### src/rtl/video_pkg.sv
// video_pkg: shared types and widths for the video test-pattern source.
package video_pkg;
   localparam int DW = 10;
   typedef enum logic [1:0] {PAT_RAMP, PAT_BARS, PAT_CHECK, PAT_BLACK} pat_e;
   typedef enum logic {ST_IDLE, ST_RUN} state_e;
endpackage

### src/rtl/video_pattern_gen.sv
// video_pattern_gen: maps active-area position and frame index to RGB test-pattern pixels.
module video_pattern_gen import video_pkg::*; #(
   parameter int HACT = 10
) (
   input  logic          clk,
   input  logic          rstn,
   input  logic [DW-1:0] i_x,
   input  logic [DW-1:0] i_y,
   input  logic [DW-1:0] i_frame,
   input  pat_e          i_pat,
   input  logic          i_de,
   output logic [DW-1:0] o_r,
   output logic [DW-1:0] o_g,
   output logic [DW-1:0] o_b
);
   localparam int BW  = (HACT / 8 < 1) ? 1 : HACT / 8;
   localparam int BCW = (BW > 1) ? $clog2(BW) : 1;
   localparam logic [BCW-1:0] B_LAST = BCW'(BW - 1);

   logic [BCW-1:0] bar_cnt;
   logic [2:0]     bar_idx;
   logic [DW-1:0]  chk;

   // Bar index tracks x / BW incrementally; it rests at 0 outside the active area.
   always_ff @(posedge clk or negedge rstn) begin
      if (!rstn) begin
         bar_cnt <= '0;
         bar_idx <= '0;
      end else if (!i_de) begin
         bar_cnt <= '0;
         bar_idx <= '0;
      end else if (bar_cnt == B_LAST) begin
         bar_cnt <= '0;
         bar_idx <= (bar_idx == 3'd7) ? 3'd7 : bar_idx + 3'd1;
      end else begin
         bar_cnt <= bar_cnt + 1'b1;
      end
   end

   assign chk = {DW{i_x[3] ^ i_y[3]}};

   always_comb begin
      o_r = !i_de ? '0 : i_pat == PAT_RAMP ? i_x     : i_pat == PAT_BARS ? {DW{~bar_idx[1]}} : i_pat == PAT_CHECK ? chk : '0;
      o_g = !i_de ? '0 : i_pat == PAT_RAMP ? i_y     : i_pat == PAT_BARS ? {DW{~bar_idx[2]}} : i_pat == PAT_CHECK ? chk : '0;
      o_b = !i_de ? '0 : i_pat == PAT_RAMP ? i_frame : i_pat == PAT_BARS ? {DW{~bar_idx[0]}} : i_pat == PAT_CHECK ? chk : '0;
   end
endmodule

### src/rtl/video_timing_src.sv
// video_timing_src: frame-based vsync/hsync/de generator with selectable 10-bit RGB test patterns.
module video_timing_src import video_pkg::*; #(
   parameter bit VSYNC_POL = 1'b0,
   parameter bit HSYNC_POL = 1'b0,
   parameter int VSW  = 1,
   parameter int VBP  = 1,
   parameter int VACT = 4,
   parameter int VFP  = 1,
   parameter int HSW  = 1,
   parameter int HBP  = 2,
   parameter int HACT = 10,
   parameter int HFP  = 2
) (
   input  logic          clk,
   input  logic          rstn,
   input  logic          i_start,
   input  logic          i_stop,
   input  logic [7:0]    i_nframes,
   input  logic [1:0]    i_pat_sel,
   output logic          o_busy,
   output logic          o_frame_done,
   output logic          o_vsync,
   output logic          o_hsync,
   output logic          o_de,
   output logic [DW-1:0] o_r_data,
   output logic [DW-1:0] o_g_data,
   output logic [DW-1:0] o_b_data
);
   localparam int HTOT = HSW + HBP + HACT + HFP;
   localparam int VTOT = VSW + VBP + VACT + VFP;
   localparam int HW   = $clog2(HTOT);
   localparam int VW   = $clog2(VTOT);
   localparam logic [HW-1:0] H_LAST = HW'(HTOT - 1);
   localparam logic [HW-1:0] H_SW   = HW'(HSW);
   localparam logic [HW-1:0] H_A0   = HW'(HSW + HBP);
   localparam logic [HW-1:0] H_A1   = HW'(HSW + HBP + HACT);
   localparam logic [VW-1:0] V_LAST = VW'(VTOT - 1);
   localparam logic [VW-1:0] V_SW   = VW'(VSW);
   localparam logic [VW-1:0] V_A0   = VW'(VSW + VBP);
   localparam logic [VW-1:0] V_A1   = VW'(VSW + VBP + VACT);

   state_e        state;
   logic [HW-1:0] h_cnt;
   logic [VW-1:0] v_cnt;
   logic [DW-1:0] frame_cnt, x, y, r_c, g_c, b_c;
   logic [7:0]    nframes_q;
   pat_e          pat_q;
   logic          stop_q, run, frame_end, last_frame, de_c, hs_c, vs_c;

   assign run        = state == ST_RUN;
   assign frame_end  = run && h_cnt == H_LAST && v_cnt == V_LAST;
   assign last_frame = stop_q || i_stop || (nframes_q != 8'd0 && frame_cnt + 1'b1 == DW'(nframes_q));
   assign hs_c       = run && h_cnt < H_SW;
   assign vs_c       = run && v_cnt < V_SW;
   assign de_c       = run && h_cnt >= H_A0 && h_cnt < H_A1 && v_cnt >= V_A0 && v_cnt < V_A1;
   assign x          = DW'(h_cnt) - DW'(HSW + HBP);
   assign y          = DW'(v_cnt) - DW'(VSW + VBP);

   // Counters sit at (0,0) while idle, so a start only has to flip the state.
   always_ff @(posedge clk or negedge rstn) begin
      if (!rstn) begin
         state     <= ST_IDLE;
         h_cnt     <= '0;
         v_cnt     <= '0;
         frame_cnt <= '0;
         nframes_q <= '0;
         pat_q     <= PAT_RAMP;
         stop_q    <= 1'b0;
      end else if (!run) begin
         if (i_start) begin
            state     <= ST_RUN;
            frame_cnt <= '0;
            nframes_q <= i_nframes;
            pat_q     <= pat_e'(i_pat_sel);
            stop_q    <= 1'b0;
         end
      end else begin
         stop_q <= stop_q || i_stop;
         h_cnt  <= (h_cnt == H_LAST) ? '0 : h_cnt + 1'b1;
         if (h_cnt == H_LAST)
            v_cnt <= (v_cnt == V_LAST) ? '0 : v_cnt + 1'b1;
         if (frame_end) begin
            frame_cnt <= frame_cnt + 1'b1;
            pat_q     <= pat_e'(i_pat_sel);
            if (last_frame) begin
               state  <= ST_IDLE;
               stop_q <= 1'b0;
            end
         end
      end
   end

   video_pattern_gen #(.HACT(HACT)) u_pat (
      .clk     (clk),
      .rstn    (rstn),
      .i_x     (x),
      .i_y     (y),
      .i_frame (frame_cnt),
      .i_pat   (pat_q),
      .i_de    (de_c),
      .o_r     (r_c),
      .o_g     (g_c),
      .o_b     (b_c)
   );

   always_ff @(posedge clk or negedge rstn) begin
      if (!rstn) begin
         o_busy       <= 1'b0;
         o_frame_done <= 1'b0;
         o_vsync      <= VSYNC_POL;
         o_hsync      <= HSYNC_POL;
         o_de         <= 1'b0;
         o_r_data     <= '0;
         o_g_data     <= '0;
         o_b_data     <= '0;
      end else begin
         o_busy       <= run;
         o_frame_done <= frame_end;
         o_vsync      <= vs_c ^ VSYNC_POL;
         o_hsync      <= hs_c ^ HSYNC_POL;
         o_de         <= de_c;
         o_r_data     <= r_c;
         o_g_data     <= g_c;
         o_b_data     <= b_c;
      end
   end
endmodule

### config.mk
export PLATFORM = asap7
export DESIGN_NAME = video_timing_src
export DESIGN_NICKNAME = d
export VERILOG_FILES = /design/src/rtl/video_pkg.sv /design/src/rtl/video_pattern_gen.sv /design/src/rtl/video_timing_src.sv
export SDC_FILE = /design/constraint.sdc
export NUM_CORES = 1
export LEC_CHECK = 0
export ABC_AREA = 1
export BUFFER_PORTS_ARGS = -buffer_cell BUFx2_ASAP7_75t_R
export CAP_MARGIN = 10
export CORE_UTILIZATION = 35
export CORNER = TC
export CTS_CLUSTER_SIZE = 40
export DETAILED_ROUTE_END_ITERATION = 16
export PLACE_DENSITY = 0.54
export RECOVER_POWER = 25
export SLEW_MARGIN = 20
export SYNTH_ARGS = -nofsm -noshare
export SYNTH_HDL_FRONTEND = slang
export SYNTH_HIERARCHICAL = 1
export SYNTH_MINIMUM_KEEP_SIZE = 0
export SYNTH_SLANG_ARGS = --single-unit
### constraint.sdc
# times in ps, capacitances in fF
create_clock -name clk -period 355 [get_ports clk]
set_input_delay 53.25 -clock clk [delete_from_list [all_inputs] [get_ports clk]]
set_output_delay 53.25 -clock clk [all_outputs]
set_load 10 [all_outputs]
Yosys cells after proc, flatten, opt, wreduce, memory -nomap -nowiden
Cells that the tools add are included.
{"block": "totals", "in_bits": 14, "regBits": 68, "out_inout_bits": 35, "word_cells": 91}
{"block": "op_classes", "n_eq_ne": 8, "n_reduce_logical": 17, "magnitude_cmp": 6, "add_sub_neg": 7, "muxes": 31, "bitwise_logic": 5}
{"operator": "10-bit 2-to-1 mux", "n": 13}
{"operator": "3-bit 2-to-1 mux", "n": 4}
{"operator": "10-bit by 1-bit adder with 10-bit output (second input constant)", "n": 1}
{"operator": "10-bit by 8-bit equality test with 1-bit output", "n": 1}
{"operator": "1-bit 2-to-1 mux", "n": 10}
{"operator": "1-bit logical AND", "n": 9}
{"operator": "8-bit nonzero test", "n": 1}
{"operator": "3-bit by 1-bit adder with 3-bit output (second input constant)", "n": 2}
{"operator": "3-bit equality test (second input constant)", "n": 2}
{"operator": "2-bit 2-to-1 mux", "n": 3}
{"operator": "2-bit AND reduction", "n": 3}
{"operator": "4-bit by 2-bit subtractor with 5-bit output (second input constant)", "n": 1}
{"operator": "4-bit by 1-bit adder with 4-bit output (second input constant)", "n": 1}
{"operator": "4-bit equality test (second input constant)", "n": 1}
{"operator": "4-bit by 2-bit >= comparator with 1-bit output (second input constant)", "n": 1}
{"operator": "4-bit by 1-bit less-than comparator with 1-bit output (second input constant)", "n": 1}
{"operator": "4-bit less-than comparator (second input constant)", "n": 1}
{"operator": "4-bit 2-to-1 mux", "n": 1}
{"operator": "1-bit NOT", "n": 4}
{"operator": "3-bit by 2-bit subtractor with 4-bit output (second input constant)", "n": 1}
{"operator": "3-bit by 2-bit >= comparator with 1-bit output (second input constant)", "n": 1}
{"operator": "3-bit by 1-bit less-than comparator with 1-bit output (second input constant)", "n": 1}
{"operator": "3-bit less-than comparator (second input constant)", "n": 1}
{"operator": "2-bit by 1-bit equality test with 1-bit output (second input constant)", "n": 1}
{"operator": "8 further kinds", "n": 9}

Longest topological paths before layout
Gate-level depths: netlist of run 1.
{"block": "depth", "depth_word": 7, "depth_mapped": 10, "ltp_nobuf": 10}

Hierarchy
Netlist of run 1, hierarchy kept.
{"mod": "video_timing_src", "instances": 1, "area_per_inst_um2": 40.999, "seq_area_each_um2": 24.261, "cells_each": 256}
{"mod": "video_pattern_gen", "instances": 1, "area_per_inst_um2": 11.810, "seq_area_each_um2": 1.137, "cells_each": 125}

Least setup slack after synthesis of run 1
No wires, ideal clock.
{"block": "synth_path", "path_type": "register to register", "start": "register h_cnt[0]", "end": "register o_b_data[0]", "path_slack_ps": 53.7, "stages_incl_launch_ff": 9, "path_buffers": 2, "t_arrival_ps": 272.8, "period_less_slack_ps": 301.3, "required_ps": 326.5, "setup_time_ps": 28.5, "cell_sequence": "DFFASRHQNx1 > BUFx6f > OAI21x1 > NOR2x1 > INVx1 > AND4x1 > INVx1 > BUFx2 > AOI21x1"}
{"block": "synth_via", "elab_chain_cells": 6, "elab_cells_between_ends": 12, "classes_between": "add/sub (1); order compare (2); mux (4); bitwise (1); reduce/logical (4)"}
{"item": "start, declared", "line": "video_timing_src.sv:43", "rtl": "logic [HW-1:0] h_cnt;"}
{"item": "start signal, assigned", "line": "video_timing_src.sv:79", "rtl": "h_cnt <= (h_cnt == H_LAST) ? '0 : h_cnt + 1'b1;"}
{"item": "4-bit by 2-bit >= comparator with 1-bit output", "line": "video_timing_src.sv:55", "rtl": "assign de_c = run && h_cnt >= H_A0 && h_cnt < H_A1 && v_cnt >= V_A0 && v_cnt < V_A1;"}
{"item": "1-bit logical AND", "line": "video_timing_src.sv:55"}
{"item": "1-bit logical AND * (3 in series)", "line": "video_timing_src.sv:55"}
{"item": "named net de_c", "line": "video_timing_src.sv:48", "rtl": "logic stop_q, run, frame_end, last_frame, de_c, hs_c, vs_c;"}
{"item": "10-bit 2-to-1 mux *", "line": "video_pattern_gen.sv:45", "rtl": "o_b = !i_de ? '0 : i_pat == PAT_RAMP ? i_frame : i_pat == PAT_BARS ? {DW{~bar_idx[0]}} : i_pat == PAT_CHECK ? ..."}
{"item": "named net b_c[0]", "line": "video_timing_src.sv:45", "rtl": "logic [DW-1:0] frame_cnt, x, y, r_c, g_c, b_c;"}
{"item": "end signal, assigned", "line": "video_timing_src.sv:115", "rtl": "o_b_data <= '0;"}
{"item": "end signal, assigned", "line": "video_timing_src.sv:124", "rtl": "o_b_data <= b_c;"}
{"item": "end, declared", "line": "video_timing_src.sv:27", "rtl": "output logic [DW-1:0] o_b_data"}
Mark *: on every way through the listed nets, which the timed path passes. The rest lies on a longest branch.
A chain may end at the register's enable or synchronous reset.

Worst setup path in the final report of run 1
{"block": "layout_path", "start": "register h_cnt[0]", "end": "register o_b_data[1]"}
Same word-level chain as after synthesis.

==> impl_metrics.env, run 1 <==
export IMPL_clock_skew_ps=3.697
export IMPL_synth_seq_cells=67
export IMPL_leakage_nw=40.79
export IMPL_syn2layout_area_growth_pct=19.24
export IMPL_grt_start_max_net_pins=38
export IMPL_cts_buffers=9
export IMPL_setup_worst_path_start="h_cnt[0]"
export IMPL_gr_total_overflow=0
export IMPL_max_stage_delay_ps=81
export IMPL_reg2reg_from="h_cnt[0]"
export IMPL_nets=511
export IMPL_worst_pin_slew_ps=194.5
export IMPL_clockBufferDepth=2
export IMPL_cp_arrival_ps=345
export IMPL_hold_ws_ps=8.468
export IMPL_rsz0062_at_grt="false"
export IMPL_cp_end_kind="flop"
export IMPL_seqCellArea_sq_um=25.40
export IMPL_design_die_area_sq_um=204.0
export IMPL_antenna_cells=0
export IMPL_io_buffers=48
export IMPL_die_w_um=14.28
export IMPL_ys_flop_type="DFFASRHQNx1"
export IMPL_row_count=45
export IMPL_syn_avg_cell_area_sq_um=0.1386
export IMPL_ys_seq_area_share_pct=48.09
export IMPL_maxSlewViolCount=0
export IMPL_critPathKind="reg2reg"
export IMPL_cts_tree="built"
export IMPL_antenna_left=0
export IMPL_grt_pass1_wl_mm=1.515
export IMPL_layout_commonest_cell="INVx1"
export IMPL_cp_required_ps=397
export IMPL_cts_setup_buffers=0
export IMPL_fmax_mhz=3302
export IMPL_htree_levels=3
export IMPL_hold_buffers=0
export IMPL_routed_wl_m3_um=395
export IMPL_slew_limit_headroom_pct=39.21
export IMPL_clock_latency_ps=63
export IMPL_cts_root_buf="BUFx4"
export IMPL_cap_viol_max_count=0
export IMPL_ir_worst_vdd_uv=4223
export IMPL_status="finished, final reports clean"
export IMPL_grt_pass1_vias=3183
export IMPL_crit_path_top_delay_cell="DFFASRHQNx1"
export IMPL_synth_top_area_cell="DFFASRHQNx1"
export IMPL_synthTopCellsByArea="DFFASRHQNx1, AOI21x1, INVx1"
export IMPL_place_hpwl_um=662.1
export IMPL_dr_pass1_iters=2
export IMPL_hold_viol_final=0
export IMPL_cp_top_family="flip-flops"
export IMPL_fillers=803
export IMPL_ctsResizeCount=0
export IMPL_multi_input_area_sq_um=21.20
export IMPL_period_needed_ps=302.8
export IMPL_ys_async_sr_fraction_pct=100.0
export IMPL_cp_cell_sequence="OAI21x1 > NOR2x1 > INVx1 > AND4x1 > INVx2 > BUFx6f > AOI21x1"
export IMPL_drive_gt1_share_pct=23.71
export IMPL_m2_length_um=391
export IMPL_cp_max_fo=30
export IMPL_finalPower_mw=1.251
export IMPL_post_route_drc_count=0
export IMPL_critPathLaunchType="flop"
export IMPL_place_gp_congestion=0.5081
export IMPL_mostFrequentLayoutCells="INVx1, DFFASRHQNx1, TIEHIx1"
export IMPL_syn_area_sq_um=52.81
export IMPL_tns_ps=0
export IMPL_yosys_area_top_type_share_pct=48.09
export IMPL_vias=3251
export IMPL_core_sq_um=148.3
export IMPL_die_height_um=14.28
export IMPL_cts_clk_slew_worst_paths_ps=21
export IMPL_setup_violations=0
export IMPL_io_pins=49
export IMPL_wl_per_cell_um=1.466
export IMPL_dr_wl_m4_um=47
export IMPL_clkSinkCount=67
export IMPL_hp_class="in2async"
export IMPL_power_density_nw_per_um2=19870
export IMPL_gr_usage_all_layers_pct=5.687
export IMPL_syn_inst=381
export IMPL_ys_warn_count=33
export IMPL_initial_core_util_pct=35.61
export IMPL_period_share_pct=85.30
export IMPL_viasPerCell=5.492
export IMPL_synth_distinct_cells=37
export IMPL_drt_iter0_markers=36
export IMPL_cp_buffers_inverters=3
export IMPL_wirelength_um=868
## metal layers
layer  up-vias  part of all wire, %  global-route usage [%]
M2        1787                   45                   13.28
M4          32                  5.4                   2.027
M6           0                    0                       0
M7           -                    0                       0
M3          96                   46                   10.14
M5           0                  3.9                   2.631
M1        1336                    -                       -
## Yosys cell counts, types with 2 or more instances
library cell  number
INVx1             88
DFFASRHQNx1       67
AOI21x1           35
NOR2x1            34
OR3x1             32
NAND2x1           15
AO21x1            14
OAI21x1            9
XOR2x2             8
AND2x2             7
AO22x1             7
BUFx2              7
INVx2              7
BUFx3              5
OA21x2             5
XNOR2x2            5
NAND3x1            4
AND3x1             3
AO32x1             3
INVx4              3
AND4x2             2
BUFx6f             2
NOR2x2             2
OAI22x1            2
OR2x2              2
TIEHIx1            2
## report_power, final
group          leakage, nW  internal [mW]  switching [mW]
sequential            10.8          0.300          0.0652
clock                 2.63          0.101          0.0793
combinational         27.4          0.249           0.456
total                 40.8          0.651           0.600
## flip-flops by register name, summed over array words and instances (netlist names)
register,cells
o_vsync,1
o_busy,1
frame_cnt,10
o_hsync,1
o_g_data,10
o_de,1
o_b_data,10
nframes_q,8
o_frame_done,1
run,1
pat_q,2
o_r_data,10
h_cnt,4
stop_q,1
v_cnt,3
u_pat/bar_idx,3
## area by class of cell
cell class | count | area share, %
sequential | 67 | 40.33
multi-input combinational | 198 | 33.67
inverter | 99 | 7.363
timing repair buffer | 55 | 6.599
tie | 67 | 4.654
tap | 90 | 4.168
clock buffer | 14 | 2.987
clock inverter | 2 | 0.2315
## cell families after synthesis
logic type | count (synthesis) | share of synthesized area, %
AND/OR/NAND/NOR | 107 | 19.44
XOR/XNOR | 14 | 4.279
other | 2 | 0.1657
flip-flops | 67 | 48.09
buffers and inverters | 114 | 11.60
AO/OA/AOI/OAI | 77 | 16.43
## stage by stage
| step | instance area [sq um] | cells | worst slack [ps] | util (%) |
|---|---|---|---|---|
| 2_1_floorplan | 55.65 | 446 | 53.68 | - |
| 3_3_place_gp | 61.02 | 576 | 60.61 | 41.15 |
| 3_5_place_dp | 61.02 | 576 | 57.87 | 41.15 |
| 4_1_cts | 63.04 | 592 | 53.24 | 42.52 |
| 5_1_grt | 62.97 | 592 | 44.11 | 42.47 |
| 6_report | 62.97 | 592 | 52.20 | 42.47 |
## worst paths after layout
check | end | slack, ps | depth (start not counted)
max in group asynchronous | h_cnt[0] | 212 | 2
worst max register to register | o_b_data[1] | 52 | 7
worst min register to register | frame_cnt[4] | 64 | 1
worst min-delay path | o_b_data[2] | 8 | 1
min in group clk | nframes_q[1] | 9 | 2
worst max-delay path | o_b_data[1] | 52 | 7
No activity file was read; power rests on OpenSTA's default activity.
==> inputs of run 2 (changes only) <==
--- a/config.mk
+++ b/config.mk
@@ -8,6 +8,7 @@
 export ABC_AREA = 1
 export BUFFER_PORTS_ARGS = -buffer_cell BUFx2_ASAP7_75t_R
 export CAP_MARGIN = 10
+export CORE_ASPECT_RATIO = 1.4
 export CORE_UTILIZATION = 35
 export CORNER = TC
 export CTS_CLUSTER_SIZE = 40
==> run 2 against run 1 <==
Total power down 1.5%. Sequential share of layout area is 0.12 points lower. Flip-flop and latch count did not move. Final area increased by 0.30%. Fmax decreased by 0.54%. Worst hold slack better by 1.3 ps. Global-route usage fell by 0.23 points. Routed wire length down 0.58%. Combinational power about the same. Critical endpoint is now o_b_data[8].
==> impl_metrics.env, run 2 (synthesized netlist as in run 1, its figures left out) <==
export IMPL_cts_setup_buffers=0
export IMPL_leakage_nw=40.34
export IMPL_power_frac_comb_pct=57.3
export IMPL_period_needed_ps=304.4
export IMPL_wl_per_cell_um=1.422
export IMPL_cp_cell_sequence="OAI21x1 > NOR2x1 > INVx1 > AND4x1 > INVx2 > BUFx3 > AOI21x1"
export IMPL_setup_violations=0
export IMPL_antenna_cells=0
export IMPL_die_height_um=16.53
export IMPL_power_switching_mw=0.5961
export IMPL_dr_pass1_iters=3
export IMPL_cp_arrival_ps=346
export IMPL_grt_pass1_vias=3086
export IMPL_initial_core_util_pct=35.78
export IMPL_grt_start_max_net_pins=39
export IMPL_gr_usage_all_layers_pct=5.459
export IMPL_hold_buffers=0
export IMPL_place_gp_congestion=0.5260
export IMPL_crit_path_top_delay_cell="DFFASRHQNx1"
export IMPL_max_stage_delay_ps=83
export IMPL_cp_top_family="flip-flops"
export IMPL_dr_wl_m4_um=48
export IMPL_row_count=53
export IMPL_highest_layer="M5"
export IMPL_htree_levels=3
export IMPL_dp_slack_ps=50.40
export IMPL_ir_worst_vdd_uv=5084
export IMPL_cp_required_ps=397
export IMPL_hold_viol_final=0
export IMPL_fmax_mhz=3285
export IMPL_cts_tree="built"
export IMPL_maxSlewViolCount=0
export IMPL_cts_clk_slew_worst_paths_ps=21
export IMPL_power_density_nw_per_um2=19510
export IMPL_tns_ps=0
export IMPL_m2_length_um=344
export IMPL_core_sq_um=147.6
export IMPL_cap_viol_max_count=0
export IMPL_syn2layout_area_growth_pct=19.60
export IMPL_gr_total_overflow=0
export IMPL_antenna_left=0
export IMPL_clkSinkCount=67
export IMPL_die_w_um=12.38
export IMPL_nets=512
export IMPL_wirelength_um=863
export IMPL_critPathLaunchType="flop"
export IMPL_fin_util_pct=42.79
export IMPL_power_internal_mw=0.6363
export IMPL_clock_latency_ps=62
export IMPL_design_die_area_sq_um=204.7
export IMPL_fin_ws_ps=50.57
export IMPL_cts_buffers=9
export IMPL_status="finished, final reports clean"
export IMPL_switching_share_pct=48.37
export IMPL_vias=3236
export IMPL_post_route_drc_count=0
export IMPL_drt_iter0_markers=47
export IMPL_ctsResizeCount=0
export IMPL_io_pins=49
export IMPL_power_frac_clock_pct=13.1
export IMPL_routed_wl_m3_um=439
export IMPL_cp_buffers_inverters=3
export IMPL_hp_class="in2reg"
export IMPL_rsz0062_at_grt="false"
export IMPL_cts_root_buf="BUFx4"
export IMPL_slew_limit_headroom_pct=46.91
export IMPL_place_hpwl_um=664.6
export IMPL_pwr_share_seq_pct=29.5
export IMPL_drive_gt1_share_pct=23.55
export IMPL_cp_end_kind="flop"
export IMPL_mostFrequentLayoutCells="INVx1, DFFASRHQNx1, TIEHIx1"
export IMPL_layout_commonest_cell="INVx1"
export IMPL_critPathKind="reg2reg"
export IMPL_cp_max_fo=22
export IMPL_worst_pin_slew_ps=169.9
export IMPL_io_buffers=48
export IMPL_clock_skew_ps=4.730
export IMPL_grt_pass1_wl_mm=1.453
export IMPL_period_share_pct=85.76
export IMPL_clockBufferDepth=2
export IMPL_viasPerCell=5.331
-- run 2: cell types whose count changed in the layout (fill, tap and decap cells not counted) --
cell / delta
BUFx6f: -1
BUFx10: -2
BUFx3: +2
BUFx8: +1
INVx3: -1
-- run 2: layer usage --
metal,vias up,track usage [%]
M1,1335,-
M5,0,2.292
M6,0,0
M4,35,1.701
M3,105,10.78
M7,-,0
M2,1761,12.04
-- run 2: cell type report --
class / instances / area (sq um)
clock inverter: 1 / 0.07290
tap: 106 / 3.091
inverter: 99 / 4.636
fill: 808 / 84.43
timing repair buffer: 56 / 4.184
clock buffer: 13 / 1.648
tie: 67 / 2.931
multi-input combinational: 198 / 21.20
sequential: 67 / 25.40
-- run 2: through the flow --
stage | instances | total power, mW | hold slack [ps] | cell area (sq um)
after global routing | 607 | 1.284 | 5.710 | 63.16
after global placement | 593 | 1.078 | 67.06 | 61.51
after CTS | 607 | 1.244 | 7.297 | 63.23
after detailed placement | 593 | 1.084 | 67.50 | 61.51
final | 607 | 1.232 | 9.788 | 63.16
after floorplan | 446 | 0.9970 | 32.09 | 55.65
-- run 2: worst reg2reg max path: stages, from the launching register on --
cell and delay [ps]:
DFFASRHQNx1 83, OAI21x1 34, NOR2x1 20, INVx1 11, AND4x1 44, INVx2 14, BUFx3 45, AOI21x1 34
-- run 2: path summary, 6_finish.rpt --
path / from / slack [ps] / depth (start not counted) / endpoint
min in group asynchronous: rstn / 11 / 1 / run
worst min-delay path: i_nframes[4] / 10 / 2 / nframes_q[4]
worst max register to register: h_cnt[1] / 51 / 7 / o_b_data[8]
max in group asynchronous: rstn / 208 / 2 / o_b_data[8]
worst min register to register: stop_q / 68 / 2 / stop_q
worst max-delay path: h_cnt[1] / 51 / 7 / o_b_data[8]
-- run 2: power groups by stage --
stage / clock network (mW) / logic [mW] / registers, mW
6_report: 0.162 / 0.706 / 0.364
4_1_cts: 0.165 / 0.714 / 0.365
2_1_floorplan: 0 / 0.635 / 0.362
3_5_place_dp: 0 / 0.713 / 0.371
5_1_grt: 0.171 / 0.742 / 0.370
3_3_place_gp: 0 / 0.709 / 0.369
==> inputs of run 3 (changes only) <==
--- a/config.mk
+++ b/config.mk
@@ -8,12 +8,14 @@
 export ABC_AREA = 1
 export BUFFER_PORTS_ARGS = -buffer_cell BUFx2_ASAP7_75t_R
 export CAP_MARGIN = 10
+export CELL_PAD_IN_SITES_DETAIL_PLACEMENT = 1
+export CELL_PAD_IN_SITES_GLOBAL_PLACEMENT = 1
 export CORE_ASPECT_RATIO = 1.4
 export CORE_UTILIZATION = 35
 export CORNER = TC
 export CTS_CLUSTER_SIZE = 40
 export DETAILED_ROUTE_END_ITERATION = 16
-export PLACE_DENSITY = 0.54
+export PLACE_DENSITY = 0.64
 export RECOVER_POWER = 25
 export SLEW_MARGIN = 20
 export SYNTH_ARGS = -nofsm -noshare
==> run 3 against run 2 <==
Critical path depth unchanged. Sequential share of layout area about the same. Combinational power about the same. First-iteration DRC count increased by 38%. Worst hold slack got worse by 5.4 ps. Critical endpoint is now o_b_data[1]. Setup slack improved by 2.6 ps. Clock skew decreased by 0.16 ps. Largest power group unchanged. Sequential power about the same.
==> impl_metrics.env, run 3 (synthesized netlist as in run 1, its figures left out) <==
export IMPL_status="finished, final reports clean"
export IMPL_cp_required_ps=398
export IMPL_cp_end_kind="flop"
export IMPL_rsz0062_at_grt="false"
export IMPL_cts_root_buf="BUFx4"
export IMPL_worst_pin_slew_ps=201.0
export IMPL_ctsResizeCount=0
export IMPL_fin_ws_ps=53.17
export IMPL_clock_skew_ps=4.573
export IMPL_setup_worst_path_start="h_cnt[1]"
export IMPL_cts_clk_slew_worst_paths_ps=23
export IMPL_htree_levels=3
export IMPL_critPathLaunchType="flop"
export IMPL_gr_total_overflow=0
export IMPL_antenna_left=0
export IMPL_io_buffers=48
export IMPL_cap_viol_max_count=0
export IMPL_cts_buffers=9
export IMPL_cp_arrival_ps=344
export IMPL_post_route_drc_count=0
export IMPL_die_w_um=12.38
export IMPL_place_gp_congestion=0.5152
export IMPL_hold_viol_final=0
export IMPL_cts_setup_buffers=0
export IMPL_hp_class="in2async"
export IMPL_clkSinkCount=67
export IMPL_dr_pass1_iters=3
export IMPL_m2_length_um=335
export IMPL_antenna_cells=0
export IMPL_grt_start_max_net_pins=45
export IMPL_leakage_nw=40.31
export IMPL_syn2layout_area_growth_pct=19.55
export IMPL_clock_latency_ps=62
export IMPL_drt_iter0_markers=65
export IMPL_io_pins=49
export IMPL_period_share_pct=85.02
export IMPL_ir_worst_vdd_uv=5503
export IMPL_row_count=53
export IMPL_wirelength_um=875
export IMPL_clockBufferDepth=2
export IMPL_power_density_nw_per_um2=19440
export IMPL_setup_violations=0
export IMPL_wl_per_cell_um=1.442
export IMPL_tns_ps=0
export IMPL_slew_limit_headroom_pct=37.20
export IMPL_cp_max_fo=30
export IMPL_maxSlewViolCount=0
export IMPL_mostFrequentLayoutCells="INVx1, DFFASRHQNx1, TIEHIx1"
export IMPL_grt_pass1_wl_mm=1.496
export IMPL_nets=511
export IMPL_period_needed_ps=301.8
export IMPL_cts_tree="built"
export IMPL_layout_commonest_cell="INVx1"
export IMPL_vias=3235
export IMPL_initial_core_util_pct=35.78
export IMPL_design_die_area_sq_um=204.7
export IMPL_fmax_mhz=3313
export IMPL_routed_wl_m3_um=459
export IMPL_drive_gt1_share_pct=23.55
export IMPL_viasPerCell=5.329
export IMPL_die_height_um=16.53
export IMPL_hold_buffers=0
export IMPL_critPathKind="reg2reg"
export IMPL_fillers=995
export IMPL_gr_usage_all_layers_pct=5.557
export IMPL_grt_pass1_vias=3209
export IMPL_dr_wl_m4_um=49
export IMPL_core_sq_um=147.6
export IMPL_dp_slack_ps=59.02
export IMPL_reg2reg_from="h_cnt[1]"
export IMPL_place_hpwl_um=699.5
[run 3: cell types whose count changed in the layout (fill, tap and decap cells not counted), sizes merged]
cell  before  now
BUF       69   67
INV      100  102
[run 3: worst max-delay path, stage by stage (launching register included)]
cell and delay, ps:
DFFASRHQNx1 83, OAI21x1 35, NOR2x1 21, INVx1 11, AND4x1 44, INVx2 14
BUFx6f 32, AOI21x1 24
[run 3: final cells by class]
cell class	count	area [sq um]	share of cell area, %
clock inverters	3	0.2479	0.3926
clock buffers	12	1.473	2.333
inverters	99	4.636	7.344
well taps	106	3.091	4.896
multi-input cells	198	21.20	33.58
repair buffers	55	4.155	6.582
tie cells	67	2.931	4.642
flip-flops and latches	67	25.40	40.23
[run 3: worst paths after layout]
check                      cells after the start  slack, ps      endpoint
min in group clk                               2          9  nframes_q[1]
max reg2reg                                    7         53   o_b_data[1]
min reg2reg                                    1         65  frame_cnt[4]
min                                            1          4        stop_q
max in group asynchronous                      2        208   o_b_data[8]
max                                            7         53   o_b_data[1]
[run 3: stage by stage]
step / hold slack, ps / total power [mW] / cell area [sq um] / util (%) / cells
global route: 3.787 / 1.283 / 63.13 / 42.77 / 607
floorplan: 32.09 / 0.9970 / 55.65 / - / 446
detailed placement: 65.93 / 1.083 / 61.48 / 41.66 / 592
global placement: 65.27 / 1.075 / 61.48 / 41.66 / 592
CTS: 5.380 / 1.241 / 63.20 / 42.82 / 607
finish: 4.368 / 1.227 / 63.13 / 42.77 / 607
[run 3: metal layers]
metal,global-route usage (%),vias to the layer above,share of wire (%)
M2,11.71,1790,38
M7,0,-,0
M6,0,0,0
M5,1.962,0,3.4
M3,11.50,80,52
M4,1.978,31,5.6
M1,-,1334,-
[run 3: power breakdown]
group          internal [mW]  leakage (nW)  switching, mW
clock network         0.0797          2.14         0.0799
registers              0.300          10.8         0.0642
logic                  0.247          27.4          0.456
